===== config.mk =====
export PLATFORM = asap7
export DESIGN_NAME = prga_drop
export DESIGN_NICKNAME = d
export VERILOG_FILES = /design/src/rtl/prga_pkg.sv /design/src/rtl/prga_drop.sv
export SDC_FILE = /design/constraint.sdc
export NUM_CORES = 1
export LEC_CHECK = 0
export BUFFER_PORTS_ARGS = -buffer_cell BUFx2_ASAP7_75t_R
export CORE_MARGIN = 1
export CORE_UTILIZATION = 25
export CORNER = TC
export CTS_BUF_LIST = BUFx2_ASAP7_75t_R
export DETAILED_ROUTE_END_ITERATION = 8
export GPL_ROUTABILITY_DRIVEN = 1
export SYNTH_ARGS = -nofsm -noshare
export SYNTH_HDL_FRONTEND = slang
export SYNTH_SLANG_ARGS = --single-unit

===== constraint.sdc =====
# times in ps, capacitances in fF
create_clock -name clk -period 720 [get_ports clk]
set_input_delay 36 -clock clk [delete_from_list [all_inputs] [get_ports clk]]
set_output_delay 36 -clock clk [all_outputs]
set_load 0.5 [all_outputs]

===== src/rtl/prga_pkg.sv =====
// prga_pkg
//   Shared definitions for the ARC4 keystream generator with discard.
//   Holds the controller state encoding, the length-source encodings
//   and the fixed byte width and RAM addresses used by prga_drop.
package prga_pkg;

  localparam int BYTE_W = 8;

  // ct[0] carries the message length and pt[0] receives it back.
  localparam logic [BYTE_W-1:0] LEN_ADDR = '0;

  // Length source selection for the LEN_MODE parameter.
  localparam int LEN_MODE_CT   = 0;  // length read from ct[0]
  localparam int LEN_MODE_PORT = 1;  // length sampled from len_in with en

  typedef enum logic [3:0] {
    IDLE,
    LEN_RD,
    LEN_WR,
    S1,
    S2,
    S3,
    S4,
    S5,
    S6
  } state_t;

endpackage


===== src/rtl/prga_drop.sv =====
// prga_drop
//   ARC4 pseudo-random generation stage with RC4-drop[N] keystream
//   discard. Runs after key scheduling, owns the S, CT and PT single-port
//   synchronous RAMs, XORs keystream onto ciphertext and writes plaintext.
//   Every message keystream byte is also strobed out for debug use.
//
//   Parameters
//     DROP      keystream bytes generated and discarded first (0..4095)
//     LEN_MODE  LEN_MODE_CT: length from ct[0]; LEN_MODE_PORT: from len_in
//
//   Ports
//     clk, rst_n             clock, asynchronous active-low reset
//     en, rdy                start request (sampled while rdy=1) / idle
//     len_in                 message length for LEN_MODE_PORT
//     s_addr/s_wrdata/s_wren/s_rddata     S RAM port
//     ct_addr/ct_rddata                   CT RAM read port
//     pt_addr/pt_wrdata/pt_wren/pt_rddata PT RAM port (read data unused)
//     ks_valid, ks_data      one-cycle strobe per message keystream byte
module prga_drop
  import prga_pkg::*;
#(
  parameter int DROP     = 0,
  parameter int LEN_MODE = LEN_MODE_CT
) (
  input  logic              clk,
  input  logic              rst_n,
  input  logic              en,
  output logic              rdy,
  input  logic [BYTE_W-1:0] len_in,
  output logic [BYTE_W-1:0] s_addr,
  output logic [BYTE_W-1:0] s_wrdata,
  input  logic [BYTE_W-1:0] s_rddata,
  output logic              s_wren,
  output logic [BYTE_W-1:0] ct_addr,
  input  logic [BYTE_W-1:0] ct_rddata,
  output logic [BYTE_W-1:0] pt_addr,
  output logic [BYTE_W-1:0] pt_wrdata,
  output logic              pt_wren,
  input  logic [BYTE_W-1:0] pt_rddata,
  output logic              ks_valid,
  output logic [BYTE_W-1:0] ks_data
);

  localparam int  DCNT_W   = (DROP < 1) ? 1 : $clog2(DROP + 1);
  localparam bit  LEN_PORT = (LEN_MODE == LEN_MODE_PORT);

  typedef logic [BYTE_W-1:0] byte_t;

  state_t            state;
  state_t            state_nx;

  // Control registers (reset)
  byte_t             i_idx;
  byte_t             j_idx;
  byte_t             k_idx;
  logic [DCNT_W-1:0] drop_cnt;

  // Datapath registers (not reset; always written before use)
  byte_t             si;
  byte_t             sj;
  byte_t             len;
  byte_t             len_hold;

  logic              drop_phase;
  logic [DCNT_W-1:0] drop_cnt_nx;
  byte_t             k_nx;
  byte_t             len_src;
  logic              more_after_len;
  logic              more_after_byte;
  byte_t             pad;

  logic              unused_pt_rd;
  assign unused_pt_rd = ^pt_rddata;

  // Length value presented while in LEN_WR; in port mode the read of
  // ct[0] still happens on the bus but its data is ignored.
  assign len_src = LEN_PORT ? len_hold : ct_rddata;

  assign drop_phase  = (drop_cnt != '0);
  assign drop_cnt_nx = drop_phase ? (drop_cnt - DCNT_W'(1)) : drop_cnt;
  assign k_nx        = drop_phase ? k_idx : (k_idx + byte_t'(1));

  // A run with nothing to drop and zero length ends right after pt[0].
  assign more_after_len  = drop_phase || (len_src != '0);
  // Continue while discard bytes remain or message bytes are outstanding,
  // judged on the values this S6 is about to commit.
  assign more_after_byte = (drop_cnt_nx != '0) || (k_nx < len);

  assign pad = s_rddata;

  // ---- state register and control counters ----
  always_ff @(posedge clk or negedge rst_n) begin
    if (!rst_n) begin
      state    <= IDLE;
      i_idx    <= '0;
      j_idx    <= '0;
      k_idx    <= '0;
      drop_cnt <= '0;
    end else begin
      state <= state_nx;
      case (state)
        IDLE: begin
          if (en) begin
            i_idx    <= '0;
            j_idx    <= '0;
            k_idx    <= '0;
            drop_cnt <= DCNT_W'(DROP);
          end
        end
        S1: i_idx <= i_idx + byte_t'(1);
        S2: j_idx <= j_idx + s_rddata;
        S6: begin
          drop_cnt <= drop_cnt_nx;
          k_idx    <= k_nx;
        end
        default: ;
      endcase
    end
  end

  // ---- datapath captures ----
  always_ff @(posedge clk) begin
    if (state == IDLE && en) len_hold <= len_in;
    if (state == LEN_WR)     len      <= len_src;
    if (state == S2)         si       <= s_rddata;
    if (state == S3)         sj       <= s_rddata;
  end

  // ---- next state ----
  always_comb begin
    state_nx = state;
    case (state)
      IDLE:    if (en) state_nx = LEN_RD;
      LEN_RD:  state_nx = LEN_WR;
      LEN_WR:  state_nx = more_after_len ? S1 : IDLE;
      S1:      state_nx = S2;
      S2:      state_nx = S3;
      S3:      state_nx = S4;
      S4:      state_nx = S5;
      S5:      state_nx = S6;
      S6:      state_nx = more_after_byte ? S1 : IDLE;
      default: state_nx = IDLE;
    endcase
  end

  // ---- RAM and strobe outputs ----
  always_comb begin
    rdy       = 1'b0;
    s_addr    = '0;
    s_wrdata  = '0;
    s_wren    = 1'b0;
    ct_addr   = '0;
    pt_addr   = '0;
    pt_wrdata = '0;
    pt_wren   = 1'b0;
    ks_valid  = 1'b0;
    ks_data   = '0;
    case (state)
      IDLE: rdy = 1'b1;
      LEN_RD: ct_addr = LEN_ADDR;
      LEN_WR: begin
        pt_addr   = LEN_ADDR;
        pt_wrdata = len_src;
        pt_wren   = 1'b1;
      end
      // S[i+1] read; i advances at this edge.
      S1: s_addr = i_idx + byte_t'(1);
      // S[j + S[i]] read using the freshly returned S[i].
      S2: s_addr = j_idx + s_rddata;
      // Swap, first half: S[i] <= S[j].
      S3: begin
        s_addr   = i_idx;
        s_wrdata = s_rddata;
        s_wren   = 1'b1;
      end
      // Swap, second half: S[j] <= old S[i].
      S4: begin
        s_addr   = j_idx;
        s_wrdata = si;
        s_wren   = 1'b1;
      end
      S5: begin
        s_addr  = si + sj;
        ct_addr = k_idx + byte_t'(1);
      end
      S6: begin
        if (!drop_phase) begin
          pt_addr   = k_idx + byte_t'(1);
          pt_wrdata = pad ^ ct_rddata;
          pt_wren   = 1'b1;
          ks_valid  = 1'b1;
          ks_data   = pad;
        end
      end
      default: ;
    endcase
  end

endmodule


==> run summary, run 1 <==
The clock passes through at most 2 buffers. The logs give 0 for the count of final hold-check violations and 684 ps for the required time of the critical path. The run gives 3886 as the number of global-route vias before repair. Across the VDD grid, the largest voltage drop is 0.00220 V. The total global-route track usage was 0.0550; the max-slew violation count was 0.

The M3 track demand over resource is 0.111. 87 I/O pins were placed. The die is 16.6 µm wide. First-pass GRT wire length: 1970 µm.

Category of the most critical setup path: flip-flop to primary output. In this run the tool buffered the top-level ports with 70 buffer cells. Entering global routing, the biggest net connects 33 pins. In the layout the commonest cells are BUFx2 (90), INVx1 (59), AO21x1 (55), DFFASRHQNx1 (28), TIEHIx1 (28). Setup repair after global routing left no endpoint under its margin.

The worst hold path passes through 2 cells. For the max-slew headroom at the worst pin, the log shows 0.223. At the pin with the least slew margin, the transition time is 249 ps. The final route contains 4319 vias.

The M4 demand-to-capacity share in global routing is 0.00971, and the share of the synthesized area in compound gates (AO/OA/AOI/OAI) is 0.266. The clock tree skew after final layout was 7.29 ps. TritonCTS built the clock tree. The tree built by TritonCTS fans out to 52 sinks. The number of clock buffers added by TritonCTS is 5.

For flop-to-flop paths, the worst setup slack is 348 ps. For the post-cts sizing count, the log shows 0. The filler-free cell count of the finished design is 625, and the power density over the cells is 8240 mW/mm².

The H-tree was split into 2 levels. The worst setup path is captured at a primary output. Chip height: 16.6 µm.

The sequential area share after synthesis was 0.329. The count of yosys warnings during synthesis was 1. The routed design has 1290 µm of wire.

After global routing, the most crowded layer is M2. After synthesis, the mean cell area works out to 0.128 µm². Of all nets on the critical path, the largest fanout is 32. The filler cells instantiated in the layout total 990. The core box area came out at 209 µm². For this design, the CTS-stage hold fixing added 14 buffers.

The share of flip-flops with an asynchronous set or reset after synthesis is 0.538. Time the final worst path needs with I/O delays and setup: 471 ps. After the first detailed-routing iteration, the DRC count stood at 94.

After clock tree synthesis, the clock-pin slew on the worst setup and hold paths is 56 ps. Including well taps, the total number of placed cells is 602. The row count was 53; the remaining routing DRC violations was 0. The flow ran to the end, and the final reports show no timing, DRC or antenna violations. The total half-perimeter wirelength after legalization and detailed placement was 984 µm; the via density per instance was 6.91.

The run gives 0.256 as the effective utilization at floorplan. Data on the critical path arrives at its endpoint at 435 ps. The arithmetic-cell share of the synthesized area counting full adders, half adders and majority gates works out to 0.0384. For the fraction of M2 tracks used by global routing, the log shows 0.124. The tightest min-delay check is of the primary input to flip-flop type.

Number of instances in the synthesized netlist: 419. Final-report setup violation count: 0. The post-synthesis xor/xnor area fraction came out at 0.0995. The full die area came out at 276 µm². Final clock period utilization by the worst path: 0.654.

The library cell used most frequently in the layout, excluding fill and tap cells, is BUFx2. For this run, the top clock speed supported by timing is 2130 MHz. Share of post-route cells with drive strength above 1: 0.401.

The number of nets in the layout is 556, and the flip-flop and latch count after synthesis is 52. The area growth from synthesis to layout is 18.3%. The number of cells on the worst reg-to-reg path is 7. The later pin in the worst-skew pair is clocked with a latency of 62 ps. The run gives 4 as the count of TritonRoute iterations in the first routing pass.

The synthesized netlist occupies a cell area of 53.5 µm². Combinational family with the most area after synthesis: compound AO/OA/AOI/OAI gates. The root buffer cell chosen for the clock tree is BUFx2. Element type at the critical path start: a flip-flop. The count of nets left with antenna violations once routing finished came out at 0.

Average detailed-routed wire length per instance: 2.06 µm. Routability-driven placement finished with a final weighted congestion of 0.541. After routing, the total negative slack on setup checks comes to 0 ps. The tools report the global-route congestion overflow total as 0. The simple-gate share of the synthesized area was 0.187; the number of maximum-capacitance constraint violations was 0. The main flop type after synthesis is DFFASRHQNx1. The tools report the antenna diode count as 0. The post-synthesis cell type count came out at 36. In this run the static leakage power is 49.8 nW. The setup fix buffers added after clock tree synthesis is 0.
[worst max-delay path, stage by stage, from the launching register on]
cell,delay [ps]
DFFASRHQNx1,97
INVx1,32
AND4x1,132
AO222x2,64
AO221x1,24
BUFx2,20
[Yosys cell counts (all sizes together) (3+ instances only)]
master | n | area share
NOR2 | 21 | 0.034
FA | 3 | 0.011
MAJ | 11 | 0.027
AO21 | 55 | 0.090
NAND2 | 10 | 0.016
OA211 | 11 | 0.024
XOR2 | 8 | 0.024
OR3 | 12 | 0.020
DFFHQN | 24 | 0.13
INV | 59 | 0.048
DFFASRHQN | 28 | 0.20
OR2 | 8 | 0.013
AND3 | 21 | 0.034
AO221 | 13 | 0.035
AND2 | 27 | 0.044
AND4 | 5 | 0.0095
OR4 | 3 | 0.0057
OA21 | 17 | 0.032
XNOR2 | 25 | 0.075
OAI21 | 3 | 0.0065
BUF | 21 | 0.031
AO222 | 3 | 0.0098
AO22 | 14 | 0.034
AO32 | 5 | 0.011
[sequential cells by signal (all words and copies together), names as in the netlist]
| name | flops |
|---|---|
| si | 8 |
| sj | 8 |
| len | 8 |
| state | 4 |
| i_idx | 8 |
| k_idx | 8 |
| j_idx | 8 |
[cells by family (layout without fill, tap and decap cells)]
group	Yosys count	after routing
flip-flops	52	52
buffers and inverters	80	153
other	1	28
XOR/XNOR	33	33
AO/OA/AOI/OAI	128	128
AND/OR/NAND/NOR	111	111
adder cells (fa/ha/maj)	14	14
[through the flow]
stage	power (mW)	hold slack (ps)	area, µm²	utilization	worst slack [ps]
finish	0.521	3.18	63.3	0.303	249
CTS	0.524	0.275	63.2	0.303	242
floorplan	0.432	14.8	54.7	-	355
detailed placement	0.482	63.9	61.3	0.294	323
global placement	0.479	63.8	61.3	0.294	329
global route	0.543	0.876	63.3	0.303	226
[area by class of cell]
class | instances | area [µm²] | area share
clock buffer | 5 | 0.365 | 0.00576
tap | 106 | 3.09 | 0.0489
clock inverter | 3 | 0.525 | 0.00830
inverter | 59 | 2.58 | 0.0408
multi-input combinational | 286 | 31.6 | 0.499
sequential | 52 | 17.6 | 0.278
timing repair buffer | 86 | 6.28 | 0.0993
tie | 28 | 1.22 | 0.0194
[per-layer routing]
metal	routed length, µm	share of wire	vias up
M2	499	0.39	2388
M3	631	0.49	248
M5	67	0.052	0
M7	0	0	-
M1	-	-	1615
M6	0	0	0
M4	88	0.068	68
[final timing paths]
check | start | to
max | state[0] | s_addr[6]
min | s_rddata[1] | sj[1]
max reg2reg | k_idx[0] | state[0]
min reg2reg | len[0] | len[0]
max in group asynchronous | rst_n | k_idx[1]
min in group asynchronous | rst_n | i_idx[7]
[power breakdown]
part / internal (mW) / switching, mW
logic: 0.173 / 0.138
registers: 0.126 / 0.0419
clock network: 0.0103 / 0.0316
(Power assumes the default switching activity.)
==> run 2: changes to the inputs <==
==> constraint.sdc (replaced) <==
# times in ps, capacitances in fF
create_clock -name clk -period 400 [get_ports clk]
set_input_delay 20 -clock clk [delete_from_list [all_inputs] [get_ports clk]]
set_output_delay 20 -clock clk [all_outputs]
set_load 0.5 [all_outputs]
==> run summary, run 2 (same netlist as run 1, synthesis figures left out) <==
The tools report the effective utilization at floorplan as 0.256. For this run, the top clock speed supported by timing is 2340 MHz. Row generation in the floorplan step produced 53 rows. The detail route stage leaves a number of antenna-violating nets equal to 0. The count of H-tree levels built during CTS was 2. Remaining routing DRC violations: 0. The final worst slack is -27.0 ps, and the share of total power consumed by net switching is 0.396.

The max-slew headroom at the worst pin came out at 0.553. The most common library cell in the layout ignoring fill and taps was BUFx2. At the pin with the least slew margin, the transition time is 143 ps. The routed layout has 4421 vias. The utilization after layout is 0.317, and the sum of internal, switching and leakage power is 0.985 mW. The chip height works out to 16.6 µm.

The first-pass GRT wire length was 2040 µm. The top cell types in the final layout, fill and taps aside, are BUFx2 (99), INVx1 (58), AO21x1 (55), BUFx3 (29). In this run the standard cell core region covers 209 µm². For the worst supply voltage drop on vdd, the log shows 0.00265 V. The logs give 54.3 nW for the leakage power and 4 for the count of TritonRoute iterations in the first routing pass. The average detailed-routed wire length per instance works out to 1.96 µm.

The part of the total power dissipated in sequential elements is 0.290, and the total I/O pin count is 87. The worst hold path belongs to the class primary input to async pin. The share of post-route cells with drive strength above 1 came out at 0.444. In the final design database the tool counted 593 nets. The relative area change from synthesis to final layout works out to 23.8%. The die is 16.6 µm wide. The critical path is of the flip-flop to primary output type. For the number of maximum-capacitance constraint violations, the log shows 0.

TritonCTS built the clock tree. In this run the worst path has a maximum fanout of 2. For this design the total switching power over the nets is 0.390 mW. The first routing iteration left 98 violations. The combinational cell fraction of total power is 0.636, and the cell area reported after detailed placement is 62.0 µm². The die covers 276 µm². The via density per instance was 6.68; the setup slack after placement was 37.6 ps.

The power density over the cells is 14900 mW/mm². The final reports fail on hold timing, setup timing. After detailed routing, the total wire length is 1300 µm. The worst setup path is launched from a flip-flop.

The final weighted congestion in routability-driven placement is 0.533. The largest net degree at the start of global routing is 29, and the time the final worst path needs with I/O delays and setup is 427 ps. The tools report the max-slew violation count as 0.

Setup repair after global routing could not meet its margin everywhere. The clock arrives with 7.61 ps of skew. The final clock period utilization by the worst path is 1.07. The logs give 997 µm for the total half-perimeter wirelength after legalization and detailed placement and 380 ps for the required time of the critical path. The logs give 0.073 for the clock share of power and 0 for the global-route congestion overflow total. For the clock latency reported for the late side of the worst-skew pair, the log shows 62 ps. The logs give 52 for the clock sink count and 0.595 mW for the design internal power. The tools report the count of final hold-check violations as 1. The number of port buffers is 70. Setup violations remaining at the end of the flow were counted as 2. The flow ran to the end, but the final reports show violations.

The total global-route track usage is 0.0563, and the clock-pin slew on the worst setup and hold paths is 54 ps. The data arrival time at the worst-slack endpoint came out at 407 ps. For the maximum clock insertion buffer count, the log shows 2. The number of clock buffers added by TritonCTS is 5. 0 antenna diodes ended up in the layout.

Root buffer cell: BUFx2. The post-route worst hold slack came out at -0.128 ps. The tools report the total non-filler cell area in the finished layout as 66.2 µm².

The kind of end point of the critical path was a primary output. Summed over all failing endpoints, the final setup total negative slack is -51.0 ps. Number of global-route vias before repair: 4041.
==> run 2: cell count changes in the layout (fill, tap and decap cells not counted) <==
cell,delta
AND4x1,-1
AND2x4,+1
INVx2,+1
AND2x2,-1
BUFx2,+9
AND4x2,+1
INVx6,+1
INVx1,-1
BUFx3,+28
CKINVDCx5p33,-1
INVx5,-2
INVx4,+1
INVx3,+1
==> run 2: per-layer routing <==
metal	wire [µm]	part of all wire	up-vias	global-route usage
M1	-	-	1688	-
M2	511	0.39	2414	0.128
M3	653	0.50	256	0.116
M4	78	0.060	63	0.00971
M5	55	0.042	0	0.0192
M6	0	0	0	0
M7	0	0	-	0
==> run 2: timing repair <==
action | 4_1_cts | 5_1_grt
setup endpoints to repair | 6 | 16
setup buffers | 8 | 7
resized for setup | 4 | 4
pin swaps | 5 | 9
endpoints found under the hold margin | 57 | 3
hold buffers | 26 | 3
==> run 2: layout make-up <==
class,count,area [µm²]
Inverter,59,2.60
Timing Repair Buffer,123,9.39
Multi-Input combinational cell,286,31.7
Tie cell,28,1.22
Clock buffer,5,0.365
Sequential cell,52,17.6
Fill cell,1013,142
Tap cell,106,3.09
Clock inverter,3,0.277
==> run 2: critical path, stage by stage (launching register included) <==
cell and delay [ps]:
DFFHQNx1 64, OR2x2 31, MAJx2 31, MAJx2 30, FAx1 29, XNOR2x2 35, XNOR2x2 35, AO222x2 41
OR3x1 30, BUFx3 19
==> run 2: final timing paths <==
path                             start        end  slack [ps]  cells past startpoint
min in group clk           s_rddata[2]      sj[2]           1                      3
min reg2reg                     len[0]     len[0]          72                      2
max reg2reg                   k_idx[2]   state[0]          44                      7
max                              sj[0]  s_addr[4]         -27                      9
min                              rst_n   k_idx[7]        -0.1                      3
max in group asynchronous        rst_n   k_idx[1]         361                      3
==> run 2: power by group through the flow <==
stage                     Clock [mW]  Sequential [mW]  Combinational (mW)
after floorplan                    0            0.287               0.490
after global placement             0            0.300               0.574
after detailed placement           0            0.302               0.577
after CTS                     0.0738            0.288               0.609
after global routing          0.0771            0.291               0.658
final                         0.0722            0.286               0.627
==> run 2: metrics by stage <==
stage,std cells,hold slack [ps]
3_5_place_dp,610,47.2
6_report,662,-0.128
2_1_floorplan,446,-1.16
5_1_grt,662,0.0748
3_3_place_gp,610,48.1
4_1_cts,652,0.217
==> run 3: changes to the inputs <==
--- a/config.mk
+++ b/config.mk
@@ -12,6 +12,7 @@
 export CTS_BUF_LIST = BUFx2_ASAP7_75t_R
 export DETAILED_ROUTE_END_ITERATION = 8
 export GPL_ROUTABILITY_DRIVEN = 1
+export RECOVER_POWER = 100
 export SYNTH_ARGS = -nofsm -noshare
 export SYNTH_HDL_FRONTEND = slang
 export SYNTH_SLANG_ARGS = --single-unit
==> run summary, run 3 (same netlist as run 1, synthesis figures left out) <==
The min-delay analysis places its worst path in the category primary input to async pin. The filler-free cell count of the finished design was 662; the max-slew headroom at the worst pin was 0.554. STA puts the critical path data arrival time at 407 ps. The number of antenna-violating nets in the routed design came out at 0. The number of global-route vias before repair is 4041, and the remaining routing DRC violations is 0.

The clock-pin slew on the worst setup and hold paths is 54 ps, and the row count is 53. The routed design could run at a clock period as short as 427 ps. The kind of end point of the critical path is a primary output. The logs give 4 for the count of TritonRoute iterations in the first routing pass and 0.256 for the effective utilization at floorplan. Utilization after layout: 0.317. The critical path in this run is classified as flip-flop to primary output. The floorplan step defined a die boundary enclosing 276 µm².

The H-tree was split into 2 levels. The run gives 0 as the number of maximum-capacitance constraint violations. Global routing finished with a remaining overflow of 0. Summed over all layers, the routed wires come to 1300 µm. The relative area change from synthesis to final layout was 23.5%. The tools report the final worst slack as -27.0 ps.

Largest driver fanout on the critical path: 2. Timing would allow up to 2340 MHz. The run gives 0 as the antenna diode count. The library cell used most frequently in the layout, excluding fill and tap cells, is BUFx2.

Entering global routing, the biggest net connects 29 pins. Setup violations remaining at the end of the flow were counted as 2. The clock passes through at most 2 buffers. Across the routed clock network, the largest skew measured is 7.82 ps. The net count of the finished layout is 593.

In this run the count of I/O pins placed on the die edge is 87. The worst setup path is launched from a flip-flop. After detailed placement, the design holds a cell count of 610.

For the worst-skew pair, the clock arrives at the later sink with an insertion delay of 62 ps. The measured slew at the worst slew-check pin was 143 ps. The count of final hold-check violations is 1, and the max-slew violation count is 0. The tools report the critical path startpoint as sj[0].

The run gives 5 as the number of buffers added by the clock tree synthesis step. The core box area is 209 µm², and the final clock period utilization by the worst path is 1.07. Detailed placement ended at an HPWL of 997 µm. The library cells used most frequently in the layout, excluding fill and tap cells, are BUFx2 (106), INVx1 (58), AO21x1 (55), DFFASRHQNx1 (28), TIEHIx1 (28).

The total global-route track usage came out at 0.0563. The checks that failed: hold timing, setup timing. The share of post-route cells with drive strength above 1 is 0.442, and the post-route worst hold slack is -0.455 ps. Routability-driven placement finished with a final weighted congestion of 0.533. TritonCTS built the clock tree. Dividing the detail-routed wire length by the instance count gives 1.96 µm. The via density per instance came out at 6.68.

The die is 16.6 µm wide. The startpoint of the worst-slack reg-to-reg timing path is k_idx[2]. The tools report the count of routing violations after the opening detailed-route iteration as 100. The logs give 53.9 nW for the leakage power and 2040 µm for the first-pass GRT wire length. Setup repair after global routing could not meet its margin everywhere. The flow ran to the end, but the final reports show violations. Dividing total power by cell area gives a power density of 14800 mW/mm². Overall power consumption after layout is estimated at 0.981 mW. The die is 16.6 µm tall. The number of port buffers is 70.

The root buffer cell is BUFx2. For this design, the sink count on the clock tree is 52. The required time of the critical path was 380 ps; the worst supply voltage drop on vdd was 0.00265 V. The run gives 4419 as the via count of the routed design.
run 3: final timing paths:
check                             to  cells past startpoint  slack (ps)
min reg2reg                   len[0]                      2          72
min in group clk               sj[2]                      3           1
min                         k_idx[7]                      3        -0.5
max reg2reg                 state[0]                      7          39
max                        s_addr[4]                      9         -27
max in group asynchronous   k_idx[1]                      3         361
run 3: power by group:
group | total [mW] | internal, mW | switching (mW)
logic | 0.623 | 0.347 | 0.276
clock network | 0.0724 | 0.0172 | 0.0552
registers | 0.286 | 0.227 | 0.0586
total | 0.981 | 0.591 | 0.390
run 3: area by class of cell:
type / instances / area [µm²]
fillers: 1014 / 143
multi-input cells: 286 / 31.6
flip-flops and latches: 52 / 17.6
repair buffers: 123 / 9.29
well taps: 106 / 3.09
inverters: 59 / 2.60
tie cells: 28 / 1.22
clock buffers: 5 / 0.365
clock inverters: 3 / 0.277
run 3: worst max-delay path, cell delays in order, from the launching register on:
cell      delay [ps]
DFFHQNx1          64
OR2x2             31
MAJx2             31
MAJx2             30
FAx1              29
XNOR2x2           35
XNOR2x2           35
AO222x2           41
OR3x1             30
BUFx3             19
run 3: repair_timing:
action | in CTS | in global routing
setup buffers | 8 | 7
endpoints found under the setup margin | 6 | 16
hold buffers | 26 | 3
pin swaps | 5 | 9
gates resized for setup | 4 | 4
endpoints found under the hold margin | 57 | 3
run 3: metrics by stage:
stage	setup slack [ps]	setup TNS (ps)	instance area [µm²]
final	-27.0	-48.8	66.1
after global routing	-42.2	-94.9	66.1
after CTS	-31.7	-60.3	65.3
after detailed placement	37.6	0	62.0
after global placement	37.8	0	62.0
after floorplan	50.9	0	54.7
run 3: routing by layer:
metal | wire length [µm] | track usage | vias up
M7 | 0 | 0 | -
M6 | 0 | 0 | 0
M1 | - | - | 1688
M3 | 653 | 0.116 | 249
M4 | 80 | 0.00971 | 61
M5 | 54 | 0.0192 | 0
M2 | 509 | 0.128 | 2421
